This run uses the IHP SG13G2 PDK with a modified .lib file. The gates' delay, capacitance and power values were changed, so the results differ from those of the original IHP SG13G2. The other PDK files (.lef, .gds, wire RC) are unchanged.

File: src/rtl/reg_arbiter.sv
// reg_arbiter: two-requester arbiter in front of a shared 4-bit register.
// A requester holds req high with an opcode and operand until it sees its
// done pulse. The arbiter grants one requester, replays the latched
// operation as strobes onto the shared register, then pulses done.
// All outputs come straight from flops.
//
// Build option:
//   REG_ARB_FIXED_PRIO_EN  defined   -> simultaneous requests always grant A
//   REG_ARB_FIXED_PRIO_EN  undefined -> round-robin between A and B
module reg_arbiter (
    input  logic       clk,
    input  logic       rst_n,
    input  logic       req_a,
    input  logic       req_b,
    input  logic [2:0] op_a,
    input  logic [2:0] op_b,
    input  logic [3:0] data_a,
    input  logic [3:0] data_b,
    output logic       done_a,
    output logic       done_b,
    output logic       reg_cl,
    output logic       reg_ld,
    output logic       reg_inc,
    output logic       reg_dec,
    output logic       reg_sr,
    output logic       reg_sl,
    output logic       reg_ir,
    output logic       reg_il,
    output logic [3:0] reg_in,
    output logic       busy,
    output logic       owner
);

    typedef enum logic [1:0] {
        IDLE = 2'd0,
        EXEC = 2'd1,
        DONE = 2'd2
    } state_t;

    // Opcode values. CLR..SHL occupy 1..6, so strobe index = opcode - 1.
    localparam logic [2:0] OP_LD  = 3'd2;
    localparam logic [2:0] OP_SHR = 3'd5;
    localparam logic [2:0] OP_SHL = 3'd6;

    localparam int NUM_STRB = 6;

    state_t              state_q, state_d;
    logic [2:0]          op_q, op_d;
    logic [3:0]          data_q, data_d;
    logic [1:0]          cnt_q, cnt_d;
    logic                owner_q, owner_d;

    // Registered output images, computed from next-state values.
    logic [NUM_STRB-1:0] strb_q, strb_d;
    logic [3:0]          reg_in_q, reg_in_d;
    logic                reg_ir_q, reg_ir_d;
    logic                reg_il_q, reg_il_d;
    logic                done_a_q, done_a_d;
    logic                done_b_q, done_b_d;
    logic                busy_q, busy_d;

    logic                any_req;
    logic                grant_b;
    logic                exec_d;
    logic [2:0]          win_op;
    logic [3:0]          win_data;

`ifndef REG_ARB_FIXED_PRIO_EN
    // High when B should win a tie, i.e. A was served most recently.
    logic                prio_b_q, prio_b_d;
`endif

    // Winner selection; only meaningful while in IDLE.
    always_comb begin
        any_req = req_a | req_b;
`ifdef REG_ARB_FIXED_PRIO_EN
        grant_b = req_b & ~req_a;
`else
        grant_b = req_b & (~req_a | prio_b_q);
`endif
        win_op   = grant_b ? op_b   : op_a;
        win_data = grant_b ? data_b : data_a;
    end

    // Next-state logic: grant in IDLE, count down shift cycles in EXEC,
    // single-cycle DONE that hands priority to the other requester.
    always_comb begin
        state_d  = state_q;
        op_d     = op_q;
        data_d   = data_q;
        cnt_d    = cnt_q;
        owner_d  = owner_q;
`ifndef REG_ARB_FIXED_PRIO_EN
        prio_b_d = prio_b_q;
`endif
        case (state_q)
            IDLE: begin
                if (any_req) begin
                    state_d = EXEC;
                    owner_d = grant_b;
                    op_d    = win_op;
                    data_d  = win_data;
                    // Shift operand holds (count - 1); other ops take one cycle.
                    if (win_op == OP_SHR || win_op == OP_SHL) begin
                        cnt_d = win_data[1:0];
                    end else begin
                        cnt_d = 2'd0;
                    end
                end
            end
            EXEC: begin
                // Counter stops at zero; it never wraps back to 3.
                if (cnt_q == 2'd0) begin
                    state_d = DONE;
                end else begin
                    cnt_d = cnt_q - 2'd1;
                end
            end
            DONE: begin
                state_d = IDLE;
`ifndef REG_ARB_FIXED_PRIO_EN
                prio_b_d = ~owner_q;
`endif
            end
            default: begin
                state_d = IDLE;
            end
        endcase
    end

    assign exec_d = (state_d == EXEC);

    // One strobe per opcode; strobe gi belongs to opcode gi+1.
    generate
        for (genvar gi = 0; gi < NUM_STRB; gi++) begin : g_strb
            assign strb_d[gi] = exec_d && (op_d == 3'(gi + 1));
        end
    endgenerate

    // Data-carrying outputs are forced to zero unless their strobe is active.
    always_comb begin
        reg_in_d = (exec_d && op_d == OP_LD)  ? data_d    : 4'd0;
        reg_ir_d = (exec_d && op_d == OP_SHR) ? data_d[3] : 1'b0;
        reg_il_d = (exec_d && op_d == OP_SHL) ? data_d[3] : 1'b0;
        done_a_d = (state_d == DONE) && !owner_d;
        done_b_d = (state_d == DONE) &&  owner_d;
        busy_d   = (state_d != IDLE);
    end

    // Control state; asynchronous reset aborts any operation in flight.
    always_ff @(posedge clk or negedge rst_n) begin
        if (!rst_n) begin
            state_q  <= IDLE;
            op_q     <= 3'd0;
            data_q   <= 4'd0;
            cnt_q    <= 2'd0;
            owner_q  <= 1'b0;
`ifndef REG_ARB_FIXED_PRIO_EN
            prio_b_q <= 1'b0;
`endif
        end else begin
            state_q  <= state_d;
            op_q     <= op_d;
            data_q   <= data_d;
            cnt_q    <= cnt_d;
            owner_q  <= owner_d;
`ifndef REG_ARB_FIXED_PRIO_EN
            prio_b_q <= prio_b_d;
`endif
        end
    end

    // Output registers, cleared together with the control state.
    always_ff @(posedge clk or negedge rst_n) begin
        if (!rst_n) begin
            strb_q   <= '0;
            reg_in_q <= 4'd0;
            reg_ir_q <= 1'b0;
            reg_il_q <= 1'b0;
            done_a_q <= 1'b0;
            done_b_q <= 1'b0;
            busy_q   <= 1'b0;
        end else begin
            strb_q   <= strb_d;
            reg_in_q <= reg_in_d;
            reg_ir_q <= reg_ir_d;
            reg_il_q <= reg_il_d;
            done_a_q <= done_a_d;
            done_b_q <= done_b_d;
            busy_q   <= busy_d;
        end
    end

    assign reg_cl  = strb_q[0];
    assign reg_ld  = strb_q[1];
    assign reg_inc = strb_q[2];
    assign reg_dec = strb_q[3];
    assign reg_sr  = strb_q[4];
    assign reg_sl  = strb_q[5];
    assign reg_in  = reg_in_q;
    assign reg_ir  = reg_ir_q;
    assign reg_il  = reg_il_q;
    assign done_a  = done_a_q;
    assign done_b  = done_b_q;
    assign busy    = busy_q;
    assign owner   = owner_q;

endmodule

File: config.mk
export PLATFORM = ihp-sg13g2
export DESIGN_NAME = reg_arbiter
export DESIGN_NICKNAME = d
export VERILOG_FILES = /design/src/rtl/reg_arbiter.sv
export SDC_FILE = /design/constraint.sdc
export NUM_CORES = 1
export LEC_CHECK = 0
export BUFFER_PORTS_ARGS = -buffer_cell sg13g2_buf_2
export CAP_MARGIN = 20
export CELL_PAD_IN_SITES_DETAIL_PLACEMENT = 1
export CELL_PAD_IN_SITES_GLOBAL_PLACEMENT = 1
export CORE_ASPECT_RATIO = 0.9
export CORE_MARGIN = 35
export CORE_UTILIZATION = 39
export DETAILED_ROUTE_END_ITERATION = 10
export LIB_FILES = /design/modified/sg13g2_stdcell_typ_1p20V_25C.lib
export PLACE_DENSITY = 0.89
export SLEW_MARGIN = 20
export SYNTH_ARGS = -nofsm -noshare
export SYNTH_HDL_FRONTEND = slang
export SYNTH_SLANG_ARGS = --single-unit
export TNS_END_PERCENT = 10
File: constraint.sdc
create_clock -name clk -period 0.8 [get_ports clk]
set_input_delay 0.04 -clock clk [delete_from_list [all_inputs] [get_ports clk]]
set_output_delay 0.04 -clock clk [all_outputs]
set_load 0.05 [all_outputs]
File: ihp-sg13g2_excerpts/config.mk
# From ihp-sg13g2/config.mk (excerpt)
# The design's config.mk overrides what is set with ?=.
export DONT_USE_CELLS += \
sg13g2_lgcp_1 \
sg13g2_sighold \
sg13g2_slgcp_1 \
sg13g2_dfrbp_2
export IO_PLACER_V ?= Metal2
export IO_PLACER_H ?= Metal3
export CORE_MARGIN ?= 17.5
export PLACE_DENSITY ?= 0.65
export MIN_ROUTING_LAYER    ?= Metal2
export MAX_ROUTING_LAYER    ?= Metal5
File: ihp-sg13g2_excerpts/tech.lef
# From ihp-sg13g2/lef/sg13g2_tech.lef (excerpt)
LAYER Metal1
  TYPE ROUTING ;
  DIRECTION HORIZONTAL ;
  PITCH 0.42 ;
  WIDTH 0.16 ;
END Metal1
LAYER Metal2
  TYPE ROUTING ;
  DIRECTION VERTICAL ;
  PITCH 0.48 ;
  WIDTH 0.20 ;
END Metal2
LAYER Metal3
  TYPE ROUTING ;
  DIRECTION HORIZONTAL ;
  PITCH 0.42 ;
  WIDTH 0.20 ;
END Metal3
LAYER Metal4
  TYPE ROUTING ;
  DIRECTION VERTICAL ;
  PITCH 0.48 ;
  WIDTH 0.20 ;
END Metal4
LAYER Metal5
  TYPE ROUTING ;
  DIRECTION HORIZONTAL ;
  PITCH 0.42 ;
  WIDTH 0.20 ;
END Metal5
# From ihp-sg13g2/lef/sg13g2_stdcell.lef (excerpt)
SITE CoreSite
  CLASS CORE ;
  SIZE 0.48 BY 3.78 ;
END CoreSite
File: ihp-sg13g2_excerpts/setRC.tcl
# From ihp-sg13g2/setRC.tcl (excerpt)
# Resistance in kohm and capacitance in pF, per um of wire. Final timing uses extracted values instead.
set_layer_rc -layer Metal2 -resistance 2.53519E-03 -capacitance 1.69121E-04
set_layer_rc -layer Metal3 -resistance 1.54329E-03 -capacitance 1.82832E-04
set_layer_rc -layer Metal4 -resistance 6.31424E-04 -capacitance 1.66454E-04
set_layer_rc -layer Metal5 -resistance 6.84051E-04 -capacitance 8.57431E-05
set_wire_rc -signal -resistance 2.07259E-03 -capacitance 1.73072E-04
set_wire_rc -clock -resistance 2.48603E-03 -capacitance 1.44812E-04
File: ihp-sg13g2_excerpts/modified/cells.lib
/* Modified .lib (not the original IHP SG13G2 values) */
/* Excerpt of the modified library that the flow read. It holds, for a selection of cell families,
   the type with the most instances after synthesis of the first run. It also covers part of the
   worst setup path after synthesis of the first run. Some of that path's arcs have their delay
   table, with only the index points near the path's slews and loads. Where several tables fit an
   arc's edges, the slowest sets its delay; tables that set no delay on this path are left out. The
   other tables are samples, cut to their first index points. Everything else is left out. */
/* /design/modified/sg13g2_stdcell_typ_1p20V_25C.lib (modified) */
library (sg13g2_stdcell_typ_1p20V_25C) {
  delay_model : table_lookup;
  capacitive_load_unit (1,pf);
  leakage_power_unit : "1pW";
  time_unit : "1ns";
  voltage_unit : "1V";
  nom_voltage : 1.2;
  power_lut_template (POWER_7x7ds1) {
    variable_1 : input_transition_time;
    variable_2 : total_output_net_capacitance;
  }
  lu_table_template (TIMING_DELAY_7x7ds1) {
    variable_1 : input_net_transition;
    variable_2 : total_output_net_capacitance;
  }
  power_lut_template (passive_POWER_7x1ds1) {
    variable_1 : input_transition_time;
  }
  cell (sg13g2_a221oi_1) {
    area : 14.5152;
    cell_leakage_power : 143.649;
    pin (Y) {
      direction : "output";
      function : "!((A1*A2)+(B1*B2)+C1)";
      timing () {
        related_pin : "C1";
        timing_sense : negative_unate;
        timing_type : combinational;
        when : "(!A1 * !A2 * B1 * !B2)";
        cell_fall (TIMING_DELAY_7x7ds1) {
          index_1 ("0.0186, 0.0966");
          index_2 ("0.001, 0.0234");
          values ( \
            "0.0176163, 0.0536614", \
            "0.0351723, 0.0862694" \
          );
        }
      }
      internal_power () {
        related_pin : "C1";
        rise_power (POWER_7x7ds1) {
          index_1 ("0.0186, 0.0966, 0.174");
          index_2 ("0.001, 0.0234, 0.039");
          values ( \
            "0.00284555, 0.00308414, 0.00308493", \
            "0.00273615, 0.00290166, 0.00292807", \
            "0.00283892, 0.00290544, 0.00288263" \
          );
        }
      }
    }
    pin (A1) {
      direction : "input";
      capacitance : 0.00329287;
      rise_capacitance : 0.00326479;
      fall_capacitance : 0.00332095;
    }
    pin (A2) {
      direction : "input";
      capacitance : 0.00333274;
      rise_capacitance : 0.00338634;
      fall_capacitance : 0.00327915;
    }
    pin (B1) {
      direction : "input";
      capacitance : 0.00324623;
      rise_capacitance : 0.00323699;
      fall_capacitance : 0.00325546;
    }
    pin (B2) {
      direction : "input";
      capacitance : 0.00335285;
      rise_capacitance : 0.00342463;
      fall_capacitance : 0.00328109;
    }
    pin (C1) {
      direction : "input";
      capacitance : 0.00317005;
      rise_capacitance : 0.00325604;
      fall_capacitance : 0.00308406;
    }
  }
  cell (sg13g2_and4_1) {
    area : 14.5152;
    cell_leakage_power : 147.352;
    pin (X) {
      direction : "output";
      function : "(A*B*C*D)";
      timing () {
        related_pin : "C";
        timing_sense : positive_unate;
        timing_type : combinational;
        cell_rise (TIMING_DELAY_7x7ds1) {
          index_1 ("0.0966, 0.174");
          index_2 ("0.001, 0.0234");
          values ( \
            "0.10659, 0.160868", \
            "0.120615, 0.175638" \
          );
        }
      }
    }
    pin (A) {
      direction : "input";
      capacitance : 0.00248826;
      rise_capacitance : 0.00247422;
      fall_capacitance : 0.0025023;
    }
    pin (B) {
      direction : "input";
      capacitance : 0.00262058;
      rise_capacitance : 0.00265677;
      fall_capacitance : 0.00258438;
    }
    pin (C) {
      direction : "input";
      capacitance : 0.00261575;
      rise_capacitance : 0.00266172;
      fall_capacitance : 0.00256978;
    }
    pin (D) {
      direction : "input";
      capacitance : 0.00262411;
      rise_capacitance : 0.00267999;
      fall_capacitance : 0.00256822;
    }
  }
  cell (sg13g2_buf_2) {
    area : 9.072;
    cell_leakage_power : 105.296;
    pin (X) {
      direction : "output";
      function : "A";
    }
    pin (A) {
      direction : "input";
      capacitance : 0.00293357;
      rise_capacitance : 0.00298256;
      fall_capacitance : 0.00288458;
    }
  }
  cell (sg13g2_buf_4) {
    area : 14.5152;
    pin (X) {
      direction : "output";
      function : "A";
      timing () {
        related_pin : "A";
        timing_sense : positive_unate;
        timing_type : combinational;
        cell_rise (TIMING_DELAY_7x7ds1) {
          index_1 ("0.0186, 0.0966");
          index_2 ("0.001, 0.0936");
          values ( \
            "0.0538557, 0.111319", \
            "0.0855471, 0.143909" \
          );
        }
      }
    }
    pin (A) {
      direction : "input";
      capacitance : 0.00414641;
      rise_capacitance : 0.0043223;
      fall_capacitance : 0.00397052;
    }
  }
  cell (sg13g2_dfrbpq_1) {
    area : 48.9888;
    cell_leakage_power : 285.889;
    pin (Q) {
      direction : "output";
      function : "IQ";
      timing () {
        related_pin : "CLK";
        timing_sense : non_unate;
        timing_type : rising_edge;
        cell_rise (TIMING_DELAY_7x7ds1) {
          index_1 ("0.0186, 0.0966");
          index_2 ("0.001, 0.0234, 0.039, 0.0648");
          values ( \
            "0.101603, 0.144011, 0.172167, 0.218882", \
            "0.126024, 0.168806, 0.197037, 0.24352" \
          );
        }
      }
    }
    pin (CLK) {
      direction : "input";
      capacitance : 0.00340671;
      rise_capacitance : 0.0036523;
      fall_capacitance : 0.00312018;
      internal_power () {
        rise_power (passive_POWER_7x1ds1) {
          index_1 ("0.0186, 0.0966");
          values ( \
            "0.00905838, 0.00874161" \
          );
        }
      }
    }
    pin (D) {
      direction : "input";
      capacitance : 0.00174613;
      rise_capacitance : 0.00173372;
      fall_capacitance : 0.00175856;
    }
    pin (RESET_B) {
      direction : "input";
      capacitance : 0.00625659;
      rise_capacitance : 0.00626881;
      fall_capacitance : 0.00624641;
    }
    ff (IQ,IQN) {
      clear : "RESET_B'";
      clocked_on : "CLK";
      next_state : "D";
    }
  }
  cell (sg13g2_inv_1) {
    area : 5.4432;
    cell_leakage_power : 61.1131;
    pin (Y) {
      direction : "output";
      function : "!(A)";
      timing () {
        related_pin : "A";
        timing_sense : negative_unate;
        timing_type : combinational;
        cell_rise (TIMING_DELAY_7x7ds1) {
          index_1 ("0.0186, 0.0966, 0.174");
          index_2 ("0.001, 0.0234");
          values ( \
            "0.0119275, 0.0492402", \
            "0.0231034, 0.0738798", \
            "0.0286864, 0.0933974" \
          );
        }
      }
    }
    pin (A) {
      direction : "input";
      capacitance : 0.0025807;
      rise_capacitance : 0.00262728;
      fall_capacitance : 0.00253414;
    }
  }
  cell (sg13g2_nand2b_1) {
    area : 9.072;
    cell_leakage_power : 91.3188;
    pin (Y) {
      direction : "output";
      function : "!(!A_N*B)";
      timing () {
        related_pin : "A_N";
        timing_sense : positive_unate;
        timing_type : combinational;
        cell_rise (TIMING_DELAY_7x7ds1) {
          index_1 ("0.0186, 0.0966");
          index_2 ("0.001, 0.0234, 0.039");
          values ( \
            "0.030733, 0.0693622, 0.0950396", \
            "0.0504102, 0.0893762, 0.115164" \
          );
        }
      }
    }
    pin (A_N) {
      direction : "input";
      capacitance : 0.0024664;
      rise_capacitance : 0.00249931;
      fall_capacitance : 0.00243349;
    }
    pin (B) {
      direction : "input";
      capacitance : 0.00332791;
      rise_capacitance : 0.00345808;
      fall_capacitance : 0.00319774;
    }
  }
  cell (sg13g2_nor2b_1) {
    area : 9.072;
    cell_leakage_power : 105.509;
    pin (Y) {
      direction : "output";
      function : "!(A+!B_N)";
      timing () {
        related_pin : "A";
        timing_sense : negative_unate;
        timing_type : combinational;
        cell_rise (TIMING_DELAY_7x7ds1) {
          index_1 ("0.0186, 0.0966, 0.174");
          index_2 ("0.001, 0.0234, 0.039");
          values ( \
            "0.0204868, 0.097491, 0.149788", \
            "0.0337874, 0.117949, 0.170313", \
            "0.0409575, 0.137345, 0.190535" \
          );
        }
      }
    }
    pin (A) {
      direction : "input";
      capacitance : 0.00371282;
      rise_capacitance : 0.00380667;
      fall_capacitance : 0.00361897;
    }
    pin (B_N) {
      direction : "input";
      capacitance : 0.00287773;
      rise_capacitance : 0.00291609;
      fall_capacitance : 0.00283939;
    }
  }
  cell (sg13g2_o21ai_1) {
    area : 9.072;
    cell_leakage_power : 116.509;
    pin (Y) {
      direction : "output";
      function : "!((A1+A2)*B1)";
      timing () {
        related_pin : "A1";
        timing_sense : negative_unate;
        timing_type : combinational;
        cell_rise (TIMING_DELAY_7x7ds1) {
          index_1 ("0.0186, 0.0966");
          index_2 ("0.001, 0.0234, 0.039");
          values ( \
            "0.0474575, 0.158775, 0.234999", \
            "0.0676973, 0.181783, 0.258207" \
          );
        }
      }
      internal_power () {
        related_pin : "B1";
        rise_power (POWER_7x7ds1) {
          index_1 ("0.0186, 0.0966, 0.174");
          index_2 ("0.001, 0.0234, 0.039");
          values ( \
            "0.00191602, 0.00249704, 0.00248842", \
            "0.0017425, 0.00223001, 0.0022741", \
            "0.00191025, 0.00206635, 0.00222062" \
          );
        }
      }
    }
    pin (A1) {
      direction : "input";
      capacitance : 0.00343898;
      rise_capacitance : 0.00353346;
      fall_capacitance : 0.0033445;
    }
    pin (A2) {
      direction : "input";
      capacitance : 0.00340741;
      rise_capacitance : 0.00359809;
      fall_capacitance : 0.00321673;
    }
    pin (B1) {
      direction : "input";
      capacitance : 0.00327382;
      rise_capacitance : 0.00336561;
      fall_capacitance : 0.00318203;
    }
  }
  cell (sg13g2_or2_1) {
    area : 9.072;
    cell_leakage_power : 128.682;
    pin (X) {
      direction : "output";
      function : "(A+B)";
      timing () {
        related_pin : "A";
        timing_sense : positive_unate;
        timing_type : combinational;
        cell_rise (TIMING_DELAY_7x7ds1) {
          index_1 ("0.0186, 0.0966");
          index_2 ("0.001, 0.0234");
          values ( \
            "0.057494, 0.124788", \
            "0.095401, 0.163229" \
          );
        }
      }
    }
    pin (A) {
      direction : "input";
      capacitance : 0.00237;
      rise_capacitance : 0.00236093;
      fall_capacitance : 0.00237906;
    }
    pin (B) {
      direction : "input";
      capacitance : 0.00220524;
      rise_capacitance : 0.002255;
      fall_capacitance : 0.00215546;
    }
  }
  cell (sg13g2_xor2_1) {
    area : 14.5152;
    cell_leakage_power : 212.54;
    pin (X) {
      direction : "output";
      function : "(A^B)";
      timing () {
        related_pin : "A";
        timing_sense : non_unate;
        timing_type : combinational;
        cell_rise (TIMING_DELAY_7x7ds1) {
          index_1 ("0.0186, 0.0966");
          index_2 ("0.001, 0.0234");
          values ( \
            "0.0557899, 0.181134", \
            "0.0829726, 0.212579" \
          );
        }
      }
    }
    pin (A) {
      direction : "input";
      capacitance : 0.00781357;
      rise_capacitance : 0.00790656;
      fall_capacitance : 0.00772056;
    }
    pin (B) {
      direction : "input";
      capacitance : 0.00698443;
      rise_capacitance : 0.00709481;
      fall_capacitance : 0.00687405;
    }
  }
}
# results with the modified .lib
* Use of the excerpt's cells after synthesis of the first run
** Instances and area
- dfrbpq_1 :: number 28, area of all instances 1371.7 sq um
- o21ai_1 :: number 18, area of all instances 163.3 sq um
- inv_1 :: number 18, area of all instances 98.0 sq um
- a221oi_1 :: number 11, area of all instances 159.7 sq um
- and4_1 :: number 9, area of all instances 130.6 sq um
- nand2b_1 :: number 7, area of all instances 63.5 sq um
- buf_2 :: number 4, area of all instances 36.3 sq um
- nor2b_1 :: number 3, area of all instances 27.2 sq um
- or2_1 :: number 3, area of all instances 27.2 sq um
- buf_4 :: number 1, area of all instances 14.5 sq um
- xor2_1 :: number 1, area of all instances 14.5 sq um
- other types (15) :: number 44, area of all instances 478.6 sq um
- all cells :: number 147, area of all instances 2585.1 sq um

* Worst setup path after synthesis of the first run, arc by arc
OpenSTA, ideal clock, no wires.
** Start of the path
- Path type :: flip-flop to flip-flop
- Clock arrival at the launching flip-flop :: 0.0000 ns
** Arc by arc
- dfrbpq_1 :: pins CLK->Q, edges rise->rise, slew at the input 0.0000 ns, output load 0.0248 pF, cell delay 0.1406 ns, output arrival 0.1406 ns
- or2_1 :: pins A->X, edges rise->rise, slew at the input 0.0707 ns, output load 0.0043 pF, cell delay 0.0928 ns, output arrival 0.2334 ns
- buf_4 :: pins A->X, edges rise->rise, slew at the input 0.0308 ns, output load 0.0307 pF, cell delay 0.0773 ns, output arrival 0.3107 ns
- a221oi_1 :: pins C1->Y, edges rise->fall, slew at the input 0.0363 ns, output load 0.0064 pF, cell delay 0.0310 ns, output arrival 0.3417 ns
- a221oi_1 :: pins B2->Y, edges fall->rise, slew at the input 0.0620 ns, output load 0.0134 pF, cell delay 0.1644 ns, output arrival 0.5061 ns
- and4_1 :: pins C->X, edges rise->rise, slew at the input 0.1648 ns, output load 0.0017 pF, cell delay 0.1208 ns, output arrival 0.6268 ns
** End of the path
- Arrival :: 0.6268 ns
- Data required time :: 0.7240 ns
- Setup slack :: 0.0972 ns

# results with the modified .lib
==> impl_metrics.yaml, run 1 <==
logic_synthesis:
  synthSimpleGateAreaFrac: 0.206
  synth_mux_area_frac: 0
  yosysUniqueCellTypes: 26
  synthFlopType: "dfrbpq_1"
  synth_seq_area_share: 0.531
  synth_comb_area_leader: "simple AND/OR/NAND/NOR gates"
  synth-compound-area-share: 0.182
  synth.most_common_cell: "dfrbpq_1"
  synth_warnings: 1
  yosysTopAreaCell: "dfrbpq_1"
  synth_fp_nets: 165
  postSynthAreaPerCell_sq_um: 17.6
  syn_area_sq_mm: 0.00259
  yosys-top-cells-area: "dfrbpq_1 53%, o21ai_1 6.3%, a221oi_1 6.2%, and4_1 5.1%, a22oi_1 4.2%"
  synth_seq_cells: 28
  syn_inst: 147
  synth_top_area_share: 0.531
  synthXorXnorAreaFrac: 0.00561
  yosys-top-cells-count: "28 x dfrbpq_1, 18 x inv_1, 18 x o21ai_1, 11 x a221oi_1, 10 x a22oi_1"
clocking:
  root_buffer: "buf_4"
  cts.sinks: 28
  clock_latency_ns: 0.15
  clk_pin_slew_worst_paths_ns: 0.04
  ctsHtreeMaxLevel: 2
  tritoncts: "done"
  cts_buffers: 5
  cts_buffer_depth: 2
  hold_buffers: 0
place:
  port_buffers: 33
  routabilityCongestion: 0.515
  place_inst: 195
  place_area_sq_mm: 0.00294
  dp_hpwl_mm: 5.41
floorplan:
  taps: 0
  start_util: 0.421
  die_w_um: 156
  num_rows: 19
  dieArea_sq_mm: 0.0229
  io_pins: 34
  die_h_um: 147
  core-area_sq_mm: 0.00614
run_status:
  outcome: "finished clean"
sta:
  maxSlewViolCount: 0
  drv_fanout: 0
  clock_skew_ns: 0.00350
  min_period_over_period: 0.969
  setup_viol: 0
  finalHoldViolCount: 0
  fmax_mhz: 1290
  fin_crit_ns: 0.775
  worst_pin_slew_ns: 0.230
  relSlewSlack: 0.908
cells_and_area:
  syn2layout_area_growth_pct: 17.6
  layout.cells.non_filler: 203
  postLayoutCellArea_sq_mm: 0.00304
  drive_gt1_frac: 0.212
  utilization: 0.496
  diodes: 0
  fin_nets: 223
grt:
  grt_pass1_vias: 1391
  use_metal2: 0.0912
  grt_max_degree: 9
  grt_use_metal3: 0.0592
  antenna_found_initial: 0
  grt_pass1_wl_mm: 9.47
  top_usage_layer: "Metal2"
  overflow: 0
  grt_use_total: 0.0368
  grt_use_metal4: 0
power:
  power_mw: 4.83
  total_leakage_power_nw: 181
  ir_drop_mv: 14.7
  pwr_density_cell_mw_per_mm2: 1590
hold_path:
  hold_class: "in -> reg"
drt:
  dr_wl_metal4_um: 254
  drc: 0
  wl_metal2_mm: 3.52
  vias: 1368
  vias_per_cell: 6.74
  initialDrtViolationCount: 43
  drtAntennaViolNets: 0
  wirelength_mm: 6.60
  dr.pass1.iters: 4
  metal3_length_mm: 2.83
  wl_per_cell_um: 32.5
setup_path:
  critical_path_class: "reg -> reg"
  end_kind: "flop"
  required_ns: 0.86
  cp_max_fo: 7
  worstPathArrival_ns: 0.84
  cp-start-kind: "flop"
run:
  maxCapViolCount: 0
[state kept, by name, indices dropped and copies added (netlist names)]
register	count
busy	1
cnt_q	2
data_q	4
done_a	1
done_b	1
op_q	3
owner	1
prio_b_q	1
reg_il	1
reg_in	4
reg_ir	1
state_q	2
strb_q	6
[routing by layer]
layer | part of all wire | vias to the layer above
Metal1 | - | 669
Metal2 | 0.53 | 649
Metal3 | 0.43 | 50
Metal4 | 0.038 | 0
Metal5 | 0 | -
[per-stage QoR]
| step | worst slack (ns) | hold WS, ns | TNS, ns |
|---|---|---|---|
| global placement | 0.0909 | 0.186 | 0 |
| CTS | 0.00746 | 0.0392 | 0 |
| global route | -0.00822 | 0.0388 | -0.0155 |
| floorplan | 0.0972 | 0.103 | 0 |
| finish | 0.0247 | 0.0478 | 0 |
| detailed placement | 0.0275 | 0.196 | 0 |
[cell usage in the layout, fill, tap and decap left out, types with 4 or more instances in the layout]
cell type   n
and2_1      7
o21ai_1    18
a22oi_1    10
nand2_1     4
buf_1      22
nand3b_1    4
and4_1      9
a221oi_1   11
buf_4       5
nand2b_1    7
dfrbpq_1   28
buf_2      35
inv_1      18
[area by class of cell]
class | count | area (sq um)
Fill cell | 422 | 3100
Sequential cell | 28 | 1370
Multi-Input combinational cell | 95 | 1020
Timing Repair Buffer | 57 | 477
Inverter | 18 | 98.0
Clock buffer | 5 | 72.6
[report_power, final]
group | total, mW | switching (mW) | internal [mW]
Clock | 0.564 | 0.315 | 0.249
Sequential | 2.26 | 0.147 | 2.12
Combinational | 2.00 | 1.38 | 0.622
[final timing paths]
path	cells past startpoint	from	to	slack, ns
setup / recovery	5	state_q[0]$_DFF_PN0_	strb_q[2]$_DFF_PN0_	0.02
hold reg to reg	2	data_q[1]$_DFF_PN0_	data_q[1]$_DFF_PN0_	0.20
hold / removal	3	data_a[2]	data_q[2]$_DFF_PN0_	0.05
min in group asynchronous	1	rst_n	reg_ir$_DFF_PN0_	0.06
max in group asynchronous	2	rst_n	data_q[0]$_DFF_PN0_	0.51
setup reg to reg	5	state_q[0]$_DFF_PN0_	strb_q[2]$_DFF_PN0_	0.02
[kinds of logic after synthesis]
group,count (synthesis)
compound gates,43
buf+inv,24
xor+xnor,1
simple gates,51
flops,28
[critical path, stage by stage (launching register included)]
cell	delay [ns]
dfrbpq_1	0.15
or2_2	0.17
a221oi_1	0.10
a21o_1	0.16
inv_1	0.04
nor4_1	0.07
[what timing repair did]
item,in CTS,in global routing
setup buffers,0,3
gates resized for setup,0,2
hold endpoints to repair,0,0
setup endpoints to repair,0,12
Note: power is estimated with default switching activity, not from simulation.
==> inputs of run 2 (changes only) <==
--- a/config.mk
+++ b/config.mk
@@ -15,6 +15,7 @@
 export DETAILED_ROUTE_END_ITERATION = 10
 export LIB_FILES = /design/modified/sg13g2_stdcell_typ_1p20V_25C.lib
 export PLACE_DENSITY = 0.89
+export SETUP_SLACK_MARGIN = 0.1
 export SLEW_MARGIN = 20
 export SYNTH_ARGS = -nofsm -noshare
 export SYNTH_HDL_FRONTEND = slang
# results with the modified .lib
==> impl_metrics.yaml, run 2 (synthesized netlist as in run 1, its figures left out) <==
run_status:
  outcome: "finished clean"
setup_path:
  cpMostUsedCell: "a221oi_1"
  required_ns: 0.87
  path_cells: "or2_1 -> buf_2 -> a221oi_1 -> a221oi_1 -> and4_1"
  critical_path_class: "reg -> reg"
  cp-start-kind: "flop"
  end_kind: "flop"
  critPathMaxStageDelay_ns: 0.14
  cp_max_fo: 5
  worstPathArrival_ns: 0.80
  slowest_stage: "dfrbpq_2"
  critical_path_buf_inv_count: 1
  critical_path.top_delay_family: "simple AND/OR/NAND/NOR gates"
cells_and_area:
  drive_gt1_frac: 0.266
  syn2layout_area_growth_pct: 18.0
  layout.cells.non_filler: 199
  utilization: 0.497
  largest_register_ffs: 6
  postLayoutCellArea_sq_mm: 0.00305
  layout_commonest_cell: "buf_2"
  mostFrequentLayoutCells: "39 x buf_2, 25 x dfrbpq_1, 18 x inv_1, 18 x o21ai_1, 12 x buf_1"
  regMostFlops: "strb_q"
  fin_nets: 219
  diodes: 0
drt:
  initialDrtViolationCount: 54
  drtAntennaViolNets: 0
  wl_per_cell_um: 33.1
  wirelength_mm: 6.58
  vias_per_cell: 6.67
  dr.pass1.iters: 4
  vias: 1327
  drc: 0
clocking:
  root_buffer: "buf_4"
  clk_pin_slew_worst_paths_ns: 0.04
  clock_latency_ns: 0.15
  hold_buffers: 0
  cts_buffer_depth: 2
  ctsHtreeMaxLevel: 2
  tritoncts: "done"
  cts_buffers: 5
  cts.sinks: 28
place:
  place_area_sq_mm: 0.00292
  place_inst: 190
  dp_hpwl_mm: 5.42
  post-place-ws_ns: 0.0141
  port_buffers: 33
  routabilityCongestion: 0.515
grt:
  grt_use_total: 0.0381
  grt_max_degree: 9
  grt_pass1_wl_mm: 9.75
  grt_pass1_vias: 1385
  antenna_found_initial: 0
  overflow: 0
sta:
  finalHoldViolCount: 0
  fin_crit_ns: 0.725
  maxSlewViolCount: 0
  relSlewSlack: 0.912
  whs_ns: 0.0307
  fin_setup_tns_ns: 0
  min_period_over_period: 0.906
  drv_fanout: 0
  clock_skew_ns: 0.00269
  setup_viol: 0
  fmax_mhz: 1380
  worst_pin_slew_ns: 0.221
  setup_ws_ns: 0.0752
  rsz0062_at_grt: "true"
power:
  total_leakage_power_nw: 179
  ir_drop_mv: 5.55
  power_mw: 4.88
  pwr_density_cell_mw_per_mm2: 1600
floorplan:
  core-area_sq_mm: 0.00614
  io_pins: 34
  dieArea_sq_mm: 0.0229
  num_rows: 19
  die_w_um: 156
  taps: 0
  start_util: 0.421
  die_h_um: 147
run:
  maxCapViolCount: 0
hold_path:
  hold_class: "in -> reg"
==> run 2: power by group <==
part	switching (mW)	internal [mW]
logic	1.35	0.680
registers	0.156	2.13
clock network	0.318	0.249
total	1.83	3.06
==> run 2: area by class of cell <==
cell class                 count  area, sq um
timing repair buffer          53          479
multi-input combinational     95         1030
inverter                      18         98.0
sequential                    28         1380
clock buffer                   5         72.6
fill                         432         3080
==> run 2: worst register-to-register path, stage delays in order (launching register included) <==
cell and delay (ns):
dfrbpq_2 0.14, or2_1 0.12, buf_2 0.09, a221oi_1 0.04
a221oi_1 0.14, and4_1 0.12
==> run 2: what timing repair did <==
| item | CTS | global route |
|---|---|---|
| endpoints found under the setup margin | 15 | 15 |
| resized for setup | 10 | 0 |
| pin swaps | 5 | 1 |
| setup buffers | 4 | 0 |
==> run 2: layer usage <==
| metal | share of wire | track usage | wire length [um] | vias up |
|---|---|---|---|---|
| Metal1 | - | - | - | 663 |
| Metal5 | 0 | 0 | 0 | - |
| Metal2 | 0.53 | 0.0935 | 3470 | 612 |
| Metal3 | 0.43 | 0.0621 | 2810 | 52 |
| Metal4 | 0.045 | 0 | 297 | 0 |
==> run 2: worst paths after layout <==
kind | from | end | slack (ns) | cells past startpoint
max reg2reg | state_q[1]$_DFF_PN0_ | reg_in[1]$_DFF_PN0_ | 0.08 | 5
min reg2reg | data_q[2]$_DFF_PN0_ | data_q[2]$_DFF_PN0_ | 0.19 | 2
min | data_a[2] | data_q[2]$_DFF_PN0_ | 0.03 | 3
max | state_q[1]$_DFF_PN0_ | reg_in[1]$_DFF_PN0_ | 0.08 | 5
max in group asynchronous | rst_n | strb_q[3]$_DFF_PN0_ | 0.49 | 2
min in group asynchronous | rst_n | reg_ir$_DFF_PN0_ | 0.06 | 1
